[src/rtl/biu_pkg.sv]
// Shared types and widths for the multi-slave bus interface unit.
package biu_pkg;
  localparam int WCNT_W   = 4;
  localparam int ERRCNT_W = 8;

  typedef enum logic [1:0] {
    IDLE,
    WAIT,
    ACCESS,
    RESP
  } state_t;
endpackage

[src/rtl/biu_decode.sv]
// Combinational priority address decoder: lowest-index matching window wins.
module biu_decode
  import biu_pkg::*;
#(
  parameter int                   NSLV     = 4,
  parameter int                   AW       = 32,
  parameter int                   IDX_W    = 2,
  parameter logic [NSLV*AW-1:0]   SLV_BASE = '0,
  parameter logic [NSLV*AW-1:0]   SLV_MASK = '0
) (
  input  logic [AW-1:0]    addr,
  output logic             hit,
  output logic [IDX_W-1:0] idx
);

  // Scan from the top so the last assignment made is the lowest matching index.
  always_comb begin
    hit = 1'b0;
    idx = '0;
    for (int i = NSLV - 1; i >= 0; i--) begin
      if ((addr & SLV_MASK[i*AW +: AW]) == (SLV_BASE[i*AW +: AW] & SLV_MASK[i*AW +: AW])) begin
        hit = 1'b1;
        idx = IDX_W'(i);
      end
    end
  end

endmodule

[src/rtl/biu_multi.sv]
// Multi-slave BIU: windowed decode, per-slave wait states, registered read data, unmapped-access logging.
// Hit latency W+2 cycles from accepted dreq to dack, miss latency 1; dreq is only sampled in IDLE.
module biu_multi
  import biu_pkg::*;
#(
  parameter int                     NSLV     = 4,
  parameter int                     AW       = 32,
  parameter int                     DW       = 32,
  parameter logic [NSLV*AW-1:0]     SLV_BASE = '0,
  parameter logic [NSLV*AW-1:0]     SLV_MASK = '0,
  parameter logic [NSLV*WCNT_W-1:0] SLV_WAIT = '0
) (
  input  logic                   clk,
  input  logic                   reset,
  input  logic                   dreq,
  input  logic [AW-1:0]          daddr,
  input  logic [DW-1:0]          dwdata,
  input  logic [DW/8-1:0]        dwe,
  output logic                   dack,
  output logic                   derr,
  output logic [DW-1:0]          drdata,
  output logic [ERRCNT_W-1:0]    err_cnt,
  output logic [AW-1:0]          err_addr,
  output logic [AW-1:0]          saddr,
  output logic [DW-1:0]          swdata,
  output logic [NSLV*DW/8-1:0]   swe,
  output logic [NSLV-1:0]        sre,
  input  logic [NSLV*DW-1:0]     srdata
);

  localparam int BW    = DW / 8;
  localparam int IDX_W = (NSLV > 1) ? $clog2(NSLV) : 1;

  state_t             state, nstate;
  logic [WCNT_W-1:0]  wcnt;
  logic [BW-1:0]      lat_we;
  logic [IDX_W-1:0]   lat_idx;
  logic               lat_hit;

  logic               dec_hit;
  logic [IDX_W-1:0]   dec_idx;
  logic [WCNT_W-1:0]  dec_wait;
  logic [DW-1:0]      rd_sel;

  biu_decode #(
    .NSLV     (NSLV),
    .AW       (AW),
    .IDX_W    (IDX_W),
    .SLV_BASE (SLV_BASE),
    .SLV_MASK (SLV_MASK)
  ) u_decode (
    .addr (daddr),
    .hit  (dec_hit),
    .idx  (dec_idx)
  );

  always_comb begin
    dec_wait = '0;
    rd_sel   = '0;
    for (int i = 0; i < NSLV; i++) begin
      if (dec_idx == IDX_W'(i)) dec_wait = SLV_WAIT[i*WCNT_W +: WCNT_W];
      if (lat_idx == IDX_W'(i)) rd_sel   = srdata[i*DW +: DW];
    end
  end

  always_ff @(posedge clk or posedge reset) begin
    if (reset) state <= IDLE;
    else       state <= nstate;
  end

  // Strobes depend only on registered state and latched request fields.
  always_comb begin
    nstate = state;
    sre    = '0;
    swe    = '0;
    case (state)
      IDLE: begin
        if (dreq) begin
          if (!dec_hit)            nstate = RESP;
          else if (dec_wait != '0) nstate = WAIT;
          else                     nstate = ACCESS;
        end
      end
      WAIT: begin
        if (wcnt <= WCNT_W'(1)) nstate = ACCESS;
      end
      ACCESS: begin
        nstate = RESP;
        for (int i = 0; i < NSLV; i++) begin
          if (lat_hit && lat_idx == IDX_W'(i)) begin
            if (lat_we == '0) sre[i]          = 1'b1;
            else              swe[i*BW +: BW] = lat_we;
          end
        end
      end
      RESP:    nstate = IDLE;
      default: nstate = IDLE;
    endcase
  end

  assign dack = (state == RESP);
  assign derr = dack && !lat_hit;

  always_ff @(posedge clk or posedge reset) begin
    if (reset) begin
      wcnt     <= '0;
      lat_we   <= '0;
      lat_idx  <= '0;
      lat_hit  <= 1'b0;
      saddr    <= '0;
      swdata   <= '0;
      drdata   <= '0;
      err_cnt  <= '0;
      err_addr <= '0;
    end else begin
      case (state)
        IDLE: begin
          if (dreq) begin
            saddr   <= daddr;
            swdata  <= dwdata;
            lat_we  <= dwe;
            lat_idx <= dec_idx;
            lat_hit <= dec_hit;
            wcnt    <= dec_hit ? dec_wait : '0;
            drdata  <= '0;
            if (!dec_hit) begin
              err_addr <= daddr;
              if (err_cnt != {ERRCNT_W{1'b1}}) err_cnt <= err_cnt + 1'b1;
            end
          end
        end
        WAIT:    wcnt   <= wcnt - 1'b1;
        ACCESS:  drdata <= (lat_we == '0) ? rd_sel : '0;
        default: ;
      endcase
    end
  end

endmodule

[config.mk]
export PLATFORM = asap7
export DESIGN_NAME = biu_multi
export DESIGN_NICKNAME = d
export VERILOG_FILES = /design/src/rtl/biu_pkg.sv /design/src/rtl/biu_decode.sv /design/src/rtl/biu_multi.sv
export SDC_FILE = /design/constraint.sdc
export NUM_CORES = 1
export LEC_CHECK = 0
export ABC_AREA = 1
export BUFFER_PORTS_ARGS = -buffer_cell BUFx2_ASAP7_75t_R
export CAP_MARGIN = 10
export CORE_MARGIN = 0.5
export CORE_UTILIZATION = 45
export CORNER = WC
export DETAILED_ROUTE_END_ITERATION = 8
export GPL_ROUTABILITY_DRIVEN = 0
export PLACE_DENSITY = 0.74
export SLEW_MARGIN = 20
export SYNTH_ARGS = -nofsm -noshare
export SYNTH_HDL_FRONTEND = slang
export SYNTH_HIERARCHICAL = 1
export SYNTH_MINIMUM_KEEP_SIZE = 0
export SYNTH_SLANG_ARGS = --single-unit
[constraint.sdc]
# times in ps, capacitances in fF
create_clock -name clk -period 1250 [get_ports clk]
set_input_delay 125 -clock clk [delete_from_list [all_inputs] [get_ports clk]]
set_output_delay 125 -clock clk [all_outputs]
set_load 0.5 [all_outputs]
# Word level (Yosys, flattened, before mapping)
# Cells that the tools add are included.
# totals
ff_bits	107
in_bits	199
# classes
n_addsub	1
n_lt_le_gt_ge	1
eq_ne	5
mux	14
reduce_logical	10
# ops
operator	count
2-to-1 mux 32 bit	2
one-hot mux 32 bit (2 select lines)	1
2-to-1 mux 4 bit	4
one-hot mux 2 bit (4 select lines)	1
one-hot mux 4 bit (2 select lines)	1
AND reduction 2 bit	4
== test 2 bit (second input constant)	2
less-or-equal comparator 4 x 1 -> 1 bit (second input constant)	1
zero test 4 bit	1
2-to-1 mux 2 bit	2
inequality test 2 bit (second input constant)	2
nonzero test 2 bit	2
subtractor 4 x 1 -> 4 bit (second input constant)	1
2-to-1 mux 1 bit	3
== test 2 x 1 -> 1 bit (second input constant)	1
zero test 2 bit	1
logical AND 1 bit	1
zero test 1 bit	1

# Logic depth before layout (Yosys ltp)
# Gate-level depths: netlist of run 1.
# depth
depth_word	4
mapped_depth	8
depth_no_buf	7

# Cells and area by module
# Netlist of run 1, hierarchy kept.
# by_module_without_submodules
module	n_inst	cells_each	area_each_um2	seq_area_each_um2
biu_multi	1	877	121.612	56.483
biu_decode	1	5	0.306	0.000

# Worst setup path after synthesis of run 1
# OpenSTA, ideal clock, no wires.
# synth_timing
path_kind	register to output
startpoint	register lat_idx[1] (netlist name)
endpoint	output sre[2] (netlist name)
arrival_ps	319.6
setup_slack_ps	805.4
stages_incl_launch_ff	6
path_buffers	2
cell_sequence	DFFASRHQNx1 > INVx1 > BUFx3 > BUFx2 > AND3x1 > AND2x2

==> impl_metrics.xml, run 1 <==
<?xml version="1.0" encoding="UTF-8"?>
<metrics>
  <group name="setup_path">
    <metric name="rrSetupSlack" unit="ps">581</metric>
    <metric name="crit_path_end_kind" unit="">output pin</metric>
    <metric name="cp.required" unit="ps">1125</metric>
    <metric name="r2r_start" unit="">state[1]</metric>
    <metric name="worst_ep_arrival_time" unit="ps">564</metric>
    <metric name="endpoint" unit="">swe[8]</metric>
    <metric name="worstSetupStartpointType" unit="">flip-flop</metric>
    <metric name="crit_type" unit="">flip-flop to output pin</metric>
    <metric name="worstReg2RegEnd" unit="">swdata[8]</metric>
    <metric name="startpoint" unit="">state[1]</metric>
    <metric name="cp_max_fo" unit="">16</metric>
    <metric name="worst_r2r_path_depth" unit="">5</metric>
  </group>
  <group name="drt">
    <metric name="m4_length" unit="um">461</metric>
    <metric name="wl_m2" unit="um">990</metric>
    <metric name="dr_wl_m3" unit="um">1310</metric>
    <metric name="initialDrtViolationCount" unit="">252</metric>
    <metric name="postRouteWirelength" unit="um">2940</metric>
    <metric name="antenna_violating_nets_post_route" unit="">0</metric>
    <metric name="routed_vias_inst" unit="">6.53</metric>
    <metric name="dr_total_vias" unit="">9716</metric>
    <metric name="drc" unit="">0</metric>
    <metric name="routed_wire_length_per_instance" unit="um">1.97</metric>
    <metric name="drt_pass1_iterations" unit="">4</metric>
  </group>
  <group name="cts">
    <metric name="cts.sinks" unit="">149</metric>
    <metric name="worst_setup_hold_path_clk_slew" unit="ps">31</metric>
    <metric name="cts_htree_levels" unit="">4</metric>
    <metric name="cts.repair.resized" unit="">0</metric>
    <metric name="tritoncts_clock_tree" unit="">built</metric>
    <metric name="post-cts-setup-buffer-count" unit="">0</metric>
    <metric name="cts.hold.buffers_added" unit="">0</metric>
    <metric name="ctsRootBufferMaster" unit="">BUFx4</metric>
    <metric name="cts_buffer_depth" unit="">2</metric>
    <metric name="cts-buffers-inserted" unit="">17</metric>
    <metric name="worstSkewPairLatency" unit="ps">125</metric>
  </group>
  <group name="floorplanning">
    <metric name="die_height" unit="um">17.5</metric>
    <metric name="floorplan.core_area" unit="um^2">266</metric>
    <metric name="initial_core_utilization" unit="%">45.8</metric>
    <metric name="fp.dieW" unit="um">17.5</metric>
    <metric name="io_pins" unit="">357</metric>
    <metric name="row_count" unit="">60</metric>
    <metric name="floorplan.die_area" unit="um^2">305</metric>
  </group>
  <group name="timing">
    <metric name="final-hold-violation-count" unit="">0</metric>
    <metric name="unrepaired_setup_endpoints_after_global_routing" unit="">false</metric>
    <metric name="layout_worst_path_cycle_share" unit="%">55.1</metric>
    <metric name="timing.final.max_slew_violations" unit="">0</metric>
    <metric name="post-route-min-period" unit="ps">689</metric>
    <metric name="final_hold_slack" unit="ps">26.0</metric>
    <metric name="tightestPinTransition" unit="ps">272</metric>
    <metric name="max_freq" unit="GHz">1.45</metric>
    <metric name="timing.clock.skew" unit="ps">9.36</metric>
    <metric name="worst_slew_margin_rel" unit="%">15.1</metric>
    <metric name="timing.setup.tns" unit="ps">0</metric>
    <metric name="timing.final.setup_violations" unit="">0</metric>
  </group>
  <group name="power">
    <metric name="power-per-cell-area" unit="nW/um^2">3970</metric>
    <metric name="totalPowerFinal" unit="uW">636</metric>
    <metric name="power_leakage" unit="uW">1.56</metric>
    <metric name="worst_ir_drop_vdd" unit="mV">1.70</metric>
  </group>
  <group name="synth">
    <metric name="yosysSeqAreaShare" unit="%">46.3</metric>
    <metric name="synthArstFlopShare" unit="%">100</metric>
    <metric name="synth.distinct_cells" unit="">29</metric>
    <metric name="syn-cell-area" unit="um^2">122</metric>
    <metric name="synth-main-ff-cell" unit="">DFFASRHQNx1</metric>
    <metric name="synthesis.yosys.warnings" unit="">33</metric>
    <metric name="synthCells" unit="">882</metric>
    <metric name="postSynthRegisterBits" unit="">149</metric>
    <metric name="syn_avg_cell_area" unit="um^2">0.138</metric>
  </group>
  <group name="global_route">
    <metric name="grt.busiest_layer" unit="">M2</metric>
    <metric name="grt.m4_usage" unit="%">5.36</metric>
    <metric name="grt.m3_usage" unit="%">21.0</metric>
    <metric name="grt_start_max_net_pins" unit="">86</metric>
    <metric name="number_of_global_route_vias_before_repair" unit="">8953</metric>
    <metric name="globalRoutem2Util" unit="%">26.7</metric>
    <metric name="globalRouteTotalUtil" unit="%">11.5</metric>
    <metric name="global_route_wire_length_before_repair" unit="um">4510</metric>
    <metric name="globalRouteOverflowTotal" unit="">0</metric>
  </group>
  <group name="finish">
    <metric name="antenna-diode-count" unit="">0</metric>
    <metric name="fillCellCount" unit="">1478</metric>
    <metric name="finalNetCount" unit="">1553</metric>
    <metric name="layout-area-overhead-vs-synth" unit="%">31.4</metric>
    <metric name="mostFrequentLayoutCell" unit="">BUFx2</metric>
    <metric name="drive_gt1_share" unit="%">32.2</metric>
    <metric name="layout_common_cells" unit="">364 x BUFx2, 150 x TIEHIx1, 149 x DFFASRHQNx1</metric>
  </group>
  <group name="status">
    <metric name="run_status" unit="">finished, final reports clean</metric>
  </group>
  <group name="job">
    <metric name="max-cap-violations" unit="">0</metric>
  </group>
  <group name="placed_design">
    <metric name="numPortBuffers" unit="">356</metric>
    <metric name="dp_hpwl" unit="um">2150</metric>
  </group>
  <group name="min_path">
    <metric name="holdCritPathClass" unit="">primary input to flip-flop</metric>
  </group>
</metrics>
[report_power, final]
part	switching (uW)	internal, uW
logic	167	147
registers	30.6	180
clock network	56.3	53.0
total	254	380
[through the flow]
stage	area, um^2	setup slack (ps)	utilization, %	cells
global route	160	547	60.2	1487
detailed placement	152	616	57.3	1451
finish	160	561	60.2	1487
global placement	152	624	57.3	1451
CTS	159	561	59.9	1483
floorplan	128	413	-	1031
[routing by layer]
metal / share of wire, % / vias to the layer above
M2: 34 / 5081
M6: 0 / 0
M1: - / 3630
M7: 0 / -
M3: 45 / 776
M4: 16 / 223
M5: 5.9 / 6
[how the worst min path moves through the flow]
stage / slack, ps / from / to / cells past startpoint
3_5_place_dp: 92 / err_cnt[7] / err_cnt[7] / 1
4_1_cts: 24 / daddr[15] / saddr[15] / 2
2_1_floorplan: 85 / err_cnt[7] / err_cnt[7] / 1
3_3_place_gp: 88 / err_cnt[7] / err_cnt[7] / 1
5_1_grt: 19 / daddr[15] / saddr[15] / 2
6_report: 26 / daddr[15] / saddr[15] / 2
[critical path: stages, from the launching register on]
cell,delay [ps]
DFFASRHQNx1,140
INVx1,43
AND3x1,108
AND3x1,82
AND2x2,39
BUFx2,25
[cells in the mapped netlist (24+ instances only)]
master         n  share of area, %
AOI211x1      27               3.9
OR3x1         36               2.6
BUFx3         24               1.7
OAI21x1       37               3.5
AO21x1       135               9.7
DFFASRHQNx1  149                46
INVx1        148               5.3
NOR2x1        81               5.8
NAND2x1       45               3.2
BUFx2         32               1.9
NAND3x1       33               4.3
AND3x1        77               5.5
[registers in the layout, indices dropped and copies added (netlist names)]
signal and count:
lat_idx 2, swdata 32, lat_hit 1, wcnt 4, err_cnt 8, saddr 32
drdata 32, err_addr 32, lat_we 4, state 2
[cell type report]
| cell class | instances | area (um^2) | area share, % |
|---|---|---|---|
| clock buffers | 17 | 3.37 | 2.10 |
| inverters | 151 | 6.74 | 4.20 |
| clock inverters | 15 | 3.57 | 2.23 |
| flip-flops and latches | 149 | 56.5 | 35.3 |
| well taps | 120 | 3.50 | 2.18 |
| repair buffers | 374 | 28.1 | 17.5 |
| tie cells | 152 | 6.65 | 4.15 |
| multi-input cells | 509 | 51.8 | 32.4 |
[logic make-up (layout without fill, tap and decap cells)]
group           after synthesis  count (layout)  share of synthesized area, %
buf+inv                     221             557                          11.1
other cells                   3             152                         0.108
compound gates              216             216                          19.0
flops                       149             149                          46.3
xor+xnor                      4               4                         0.526
simple gates                289             289                          23.0
Note: power is estimated with default switching activity, not from simulation.
==> inputs of run 2 (changes only) <==
Settings changed: ABC_AREA 1 to 0, PLACE_DENSITY 0.74 to 0.77.
Clock period 1250 ps to 591 ps, I/O delays scaled along.
==> impl_metrics.xml, run 2 <==
<?xml version="1.0" encoding="UTF-8"?>
<metrics>
  <group name="status">
    <metric name="run_status" unit="">finished with violations</metric>
    <metric name="failed_checks" unit="">max-slew violations</metric>
  </group>
  <group name="placed_design">
    <metric name="numPortBuffers" unit="">356</metric>
    <metric name="placement.cell_area" unit="um^2">147</metric>
    <metric name="dp_hpwl" unit="um">2090</metric>
    <metric name="dp_cells" unit="">1443</metric>
  </group>
  <group name="finish">
    <metric name="mostFrequentLayoutCell" unit="">BUFx2</metric>
    <metric name="layout-area-overhead-vs-synth" unit="%">36.6</metric>
    <metric name="finish.instance_area" unit="um^2">161</metric>
    <metric name="antenna-diode-count" unit="">0</metric>
    <metric name="layout_common_cells" unit="">468 x BUFx2, 207 x INVx1, 150 x TIEHIx1</metric>
    <metric name="drive_gt1_share" unit="%">51.9</metric>
    <metric name="finalNetCount" unit="">1647</metric>
    <metric name="stdcell_count" unit="">1579</metric>
  </group>
  <group name="synth">
    <metric name="yosysSeqAreaShare" unit="%">48.0</metric>
    <metric name="synthCells" unit="">900</metric>
    <metric name="postSynthRegisterBits" unit="">149</metric>
    <metric name="synth.top_cells.by_area" unit="">DFFASRHQNx1 48%, OA21x2 12%, INVx1 7.8%, OR3x1 5.5%, OR2x2 5.1%</metric>
    <metric name="synth.distinct_cells" unit="">31</metric>
    <metric name="syn-cell-area" unit="um^2">118</metric>
    <metric name="synth-main-ff-cell" unit="">DFFASRHQNx1</metric>
    <metric name="synth_most_common_cell" unit="">INVx1</metric>
    <metric name="synth_common_cells" unit="">209 x INVx1, 149 x DFFASRHQNx1, 136 x OA21x2</metric>
    <metric name="synthesis.yosys.warnings" unit="">33</metric>
    <metric name="synth_largest_area_cell" unit="">DFFASRHQNx1</metric>
    <metric name="syn_avg_cell_area" unit="um^2">0.131</metric>
    <metric name="synthArstFlopShare" unit="%">100</metric>
    <metric name="synthDominantCellAreaShare" unit="%">48.0</metric>
  </group>
  <group name="timing">
    <metric name="timing.final.setup_violations" unit="">0</metric>
    <metric name="post-route-min-period" unit="ps">543</metric>
    <metric name="layout_worst_path_cycle_share" unit="%">91.8</metric>
    <metric name="final-hold-violation-count" unit="">0</metric>
    <metric name="timing.setup.tns" unit="ps">0</metric>
    <metric name="timing.final.max_slew_violations" unit="">34</metric>
    <metric name="unrepaired_setup_endpoints_after_global_routing" unit="">false</metric>
    <metric name="worst_slew_margin_rel" unit="%">-25.4</metric>
    <metric name="timing.clock.skew" unit="ps">9.13</metric>
    <metric name="tightestPinTransition" unit="ps">401</metric>
    <metric name="max_freq" unit="GHz">1.84</metric>
  </group>
  <group name="global_route">
    <metric name="grt_start_max_net_pins" unit="">88</metric>
    <metric name="globalRouteOverflowTotal" unit="">0</metric>
    <metric name="globalRouteTotalUtil" unit="%">11.8</metric>
    <metric name="global_route_wire_length_before_repair" unit="um">4560</metric>
    <metric name="number_of_global_route_vias_before_repair" unit="">9332</metric>
  </group>
  <group name="floorplanning">
    <metric name="fp.dieW" unit="um">17.2</metric>
    <metric name="io_pins" unit="">357</metric>
    <metric name="floorplan.core_area" unit="um^2">256</metric>
    <metric name="initial_core_utilization" unit="%">45.9</metric>
    <metric name="floorplan.die_area" unit="um^2">295</metric>
    <metric name="die_height" unit="um">17.2</metric>
    <metric name="row_count" unit="">59</metric>
  </group>
  <group name="drt">
    <metric name="initialDrtViolationCount" unit="">247</metric>
    <metric name="postRouteWirelength" unit="um">2940</metric>
    <metric name="antenna_violating_nets_post_route" unit="">0</metric>
    <metric name="drt_pass1_iterations" unit="">4</metric>
    <metric name="dr_total_vias" unit="">10142</metric>
    <metric name="routed_wire_length_per_instance" unit="um">1.86</metric>
    <metric name="routed_vias_inst" unit="">6.42</metric>
    <metric name="drc" unit="">0</metric>
  </group>
  <group name="setup_path">
    <metric name="worstSetupStartpointType" unit="">flip-flop</metric>
    <metric name="cp_max_fo" unit="">37</metric>
    <metric name="crit_path_end_kind" unit="">output pin</metric>
    <metric name="cp.required" unit="ps">532</metric>
    <metric name="crit_type" unit="">flip-flop to output pin</metric>
    <metric name="worst_ep_arrival_time" unit="ps">484</metric>
  </group>
  <group name="cts">
    <metric name="cts_htree_levels" unit="">4</metric>
    <metric name="cts.sinks" unit="">149</metric>
    <metric name="tritoncts_clock_tree" unit="">built</metric>
    <metric name="worstSkewPairLatency" unit="ps">124</metric>
    <metric name="cts-buffers-inserted" unit="">17</metric>
    <metric name="cts_buffer_depth" unit="">2</metric>
    <metric name="worst_setup_hold_path_clk_slew" unit="ps">26</metric>
    <metric name="ctsRootBufferMaster" unit="">BUFx4</metric>
  </group>
  <group name="power">
    <metric name="worst_ir_drop_vdd" unit="mV">2.73</metric>
    <metric name="totalPowerFinal" unit="uW">1150</metric>
    <metric name="power_leakage" unit="uW">1.67</metric>
    <metric name="power-per-cell-area" unit="nW/um^2">7180</metric>
  </group>
  <group name="min_path">
    <metric name="holdCritPathClass" unit="">primary input to asynchronous set/reset pin</metric>
  </group>
  <group name="job">
    <metric name="max-cap-violations" unit="">0</metric>
  </group>
</metrics>
==> run 2: cell count changes after synthesis, sizes merged, moves of 38 or more <==
| cell | previous run | this run |
|---|---|---|
| OA21 | 8 | 136 |
| AO21 | 135 | 8 |
| AND3 | 77 | 5 |
| OR2 | 0 | 69 |
| INV | 151 | 209 |
| NOR2 | 83 | 25 |
| OR3 | 36 | 74 |
==> run 2: worst paths after layout <==
kind	start	endpoint	slack, ps	cells after the start
hold / removal	reset	drdata[11]	6	3
hold reg to reg	err_cnt[7]	err_cnt[7]	91	1
setup / recovery	lat_idx[0]	swe[6]	48	4
max in group asynchronous	reset	saddr[1]	391	4
min in group clk	srdata[104]	drdata[8]	7	3
setup reg to reg	state[1]	saddr[12]	110	4
==> run 2: final cells by class <==
type	count	area [um^2]
tap	118	3.44
clock buffer	19	3.65
sequential	149	56.5
inverter	209	9.23
tie	152	6.65
clock inverter	13	2.80
fill	1346	95.7
timing repair buffer	477	35.1
multi-input combinational	442	43.3
==> run 2: power breakdown <==
part / total (uW) / switching, uW / internal, uW
Combinational: 530 / 248 / 281
Sequential: 400 / 43.3 / 356
Clock: 223 / 109 / 114
==> run 2: metrics by stage <==
step	utilization, %	hold WS, ps	worst slack [ps]
2_1_floorplan	-	73.9	190
3_3_place_gp	57.2	88.1	120
3_5_place_dp	57.2	89.1	114
4_1_cts	61.9	0.209	10.8
5_1_grt	62.6	0.168	29.3
6_report	62.6	5.56	48.4
==> run 2: timing repair <==
item / 4_1_cts / 5_1_grt
resized for setup: 0 / 1
endpoints found under the hold margin: 159 / 22
hold buffers: 79 / 22
setup buffers: 0 / 3
setup endpoints to repair: 0 / 6
==> run 2: logic make-up after synthesis <==
family | synth area share [%]
flops | 48.0
buf+inv | 15.1
other cells | 0.112
xor+xnor | 0.545
compound gates | 19.1
simple gates | 17.2
==> run 2: layer usage <==
layer | vias up | routed length (um) | global-route usage, %
M3 | 904 | 1390 | 22.7
M4 | 203 | 438 | 4.32
M2 | 5283 | 970 | 27.4
M6 | 0 | 0 | 0
M5 | 0 | 142 | 4.12
M7 | - | 0 | 0
M1 | 3752 | - | -
==> run 2: worst max-delay path: stages (launching register included) <==
cell	delay (ps)
DFFASRHQNx1	107
BUFx3	99
OR3x1	84
NOR2x1	28
BUFx2	36
==> inputs of run 3 (changes only) <==
Settings changed: RECOVER_POWER set to 25.
==> impl_metrics.xml, run 3 (synthesized netlist as in run 2, its figures left out) <==
<?xml version="1.0" encoding="UTF-8"?>
<metrics>
  <group name="status">
    <metric name="run_status" unit="">finished with violations</metric>
    <metric name="failed_checks" unit="">max-slew violations</metric>
  </group>
  <group name="finish">
    <metric name="layout-area-overhead-vs-synth" unit="%">36.4</metric>
    <metric name="finalNetCount" unit="">1647</metric>
    <metric name="drive_gt1_share" unit="%">51.9</metric>
    <metric name="fin_util" unit="%">62.6</metric>
    <metric name="mostFrequentLayoutCell" unit="">BUFx2</metric>
    <metric name="layout_common_cells" unit="">469 x BUFx2, 207 x INVx1, 150 x TIEHIx1</metric>
    <metric name="antenna-diode-count" unit="">0</metric>
  </group>
  <group name="floorplanning">
    <metric name="floorplan.die_area" unit="um^2">295</metric>
    <metric name="floorplan.core_area" unit="um^2">256</metric>
    <metric name="initial_core_utilization" unit="%">45.9</metric>
    <metric name="fp.dieW" unit="um">17.2</metric>
    <metric name="row_count" unit="">59</metric>
    <metric name="io_pins" unit="">357</metric>
    <metric name="die_height" unit="um">17.2</metric>
  </group>
  <group name="timing">
    <metric name="worst_slew_margin_rel" unit="%">-84.5</metric>
    <metric name="post-route-min-period" unit="ps">543</metric>
    <metric name="timing.clock.skew" unit="ps">9.13</metric>
    <metric name="tightestPinTransition" unit="ps">591</metric>
    <metric name="layout_worst_path_cycle_share" unit="%">91.8</metric>
    <metric name="unrepaired_setup_endpoints_after_global_routing" unit="">false</metric>
    <metric name="timing.final.max_slew_violations" unit="">122</metric>
    <metric name="timing.final.setup_violations" unit="">0</metric>
    <metric name="final-hold-violation-count" unit="">0</metric>
    <metric name="fin_ws" unit="ps">48.4</metric>
    <metric name="max_freq" unit="GHz">1.84</metric>
    <metric name="timing.setup.tns" unit="ps">0</metric>
  </group>
  <group name="cts">
    <metric name="ctsRootBufferMaster" unit="">BUFx4</metric>
    <metric name="worst_setup_hold_path_clk_slew" unit="ps">27</metric>
    <metric name="cts-buffers-inserted" unit="">17</metric>
    <metric name="worstSkewPairLatency" unit="ps">124</metric>
    <metric name="tritoncts_clock_tree" unit="">built</metric>
    <metric name="cts_htree_levels" unit="">4</metric>
    <metric name="cts.sinks" unit="">149</metric>
    <metric name="cts_buffer_depth" unit="">2</metric>
  </group>
  <group name="drt">
    <metric name="drc" unit="">0</metric>
    <metric name="routed_wire_length_per_instance" unit="um">1.86</metric>
    <metric name="dr_wl_m3" unit="um">1390</metric>
    <metric name="m4_length" unit="um">438</metric>
    <metric name="initialDrtViolationCount" unit="">247</metric>
    <metric name="drt_pass1_iterations" unit="">4</metric>
    <metric name="postRouteWirelength" unit="um">2940</metric>
    <metric name="dr_total_vias" unit="">10140</metric>
    <metric name="antenna_violating_nets_post_route" unit="">0</metric>
    <metric name="wl_m2" unit="um">970</metric>
    <metric name="routed_vias_inst" unit="">6.42</metric>
  </group>
  <group name="global_route">
    <metric name="grt_start_max_net_pins" unit="">88</metric>
    <metric name="globalRouteOverflowTotal" unit="">0</metric>
    <metric name="number_of_global_route_vias_before_repair" unit="">9332</metric>
    <metric name="globalRouteTotalUtil" unit="%">11.8</metric>
    <metric name="global_route_wire_length_before_repair" unit="um">4560</metric>
  </group>
  <group name="power">
    <metric name="worst_ir_drop_vdd" unit="mV">2.73</metric>
    <metric name="power-per-cell-area" unit="nW/um^2">7190</metric>
    <metric name="totalPowerFinal" unit="uW">1150</metric>
    <metric name="power_leakage" unit="uW">1.67</metric>
  </group>
  <group name="setup_path">
    <metric name="r2r_start" unit="">state[1]</metric>
    <metric name="worstSetupStartpointType" unit="">flip-flop</metric>
    <metric name="worst_ep_arrival_time" unit="ps">484</metric>
    <metric name="crit_path_end_kind" unit="">output pin</metric>
    <metric name="worstReg2RegEnd" unit="">saddr[12]</metric>
    <metric name="cp.required" unit="ps">532</metric>
    <metric name="cp_max_fo" unit="">37</metric>
    <metric name="startpoint" unit="">lat_idx[0]</metric>
    <metric name="rrSetupSlack" unit="ps">110</metric>
    <metric name="crit_type" unit="">flip-flop to output pin</metric>
    <metric name="worst_r2r_path_depth" unit="">4</metric>
  </group>
  <group name="min_path">
    <metric name="min_delay_worst_endpoint" unit="">drdata[8]</metric>
    <metric name="holdPathStages" unit="">3</metric>
    <metric name="holdCritPathClass" unit="">primary input to flip-flop</metric>
    <metric name="min_from" unit="">srdata[104]</metric>
  </group>
  <group name="placed_design">
    <metric name="dp_hpwl" unit="um">2090</metric>
    <metric name="dp_worst_setup_slack" unit="ps">114</metric>
    <metric name="numPortBuffers" unit="">356</metric>
  </group>
  <group name="job">
    <metric name="max-cap-violations" unit="">0</metric>
  </group>
</metrics>
==> run 3: area by class of cell <==
type	instances	area, um^2
multi-input combinational	442	43.3
sequential	149	56.5
timing repair buffer	477	35.0
tie	152	6.65
tap	118	3.44
inverter	209	9.17
clock inverter	13	2.80
fill	1348	95.9
clock buffer	19	3.65
==> run 3: worst max-delay path by stage <==
stage,to,slack (ps),cells past startpoint
6_report,swe[6],48,4
2_1_floorplan,drdata[0],190,1
4_1_cts,swe[6],11,4
3_3_place_gp,saddr[14],120,4
5_1_grt,swe[1],29,4
3_5_place_dp,swdata[26],114,4
==> run 3: worst max-delay path, stage by stage (launching register included) <==
cell and delay [ps]:
DFFASRHQNx1 107, BUFx3 99, OR3x1 84, NOR2x1 28, BUFx2 36
==> run 3: per-layer routing <==
layer,GRT usage [%],up-vias,share of wire (%)
M1,-,3752,-
M2,27.4,5283,33
M3,22.7,902,47
M4,4.32,203,15
M5,4.12,0,4.8
M6,0,0,0
M7,0,-,0
==> run 3: what timing repair did <==
action	4_1_cts	5_1_grt
endpoints found under the hold margin	159	22
setup buffers	0	3
hold buffers	79	22
resized for setup	0	1
setup endpoints to repair	0	6
==> run 3: per-stage QoR <==
step                      std cells  hold slack, ps  instance area [um^2]
after floorplan                1049            73.9                   124
after global placement         1443            88.1                   147
after detailed placement       1443            89.1                   147
after CTS                      1554           0.209                   159
after global routing           1579           0.168                   160
final                          1579            6.57                   160
==> run 3: power by group <==
group	total [uW]	internal, uW	switching [uW]
sequential	400	357	43.3
combinational	530	281	248
clock	223	114	109
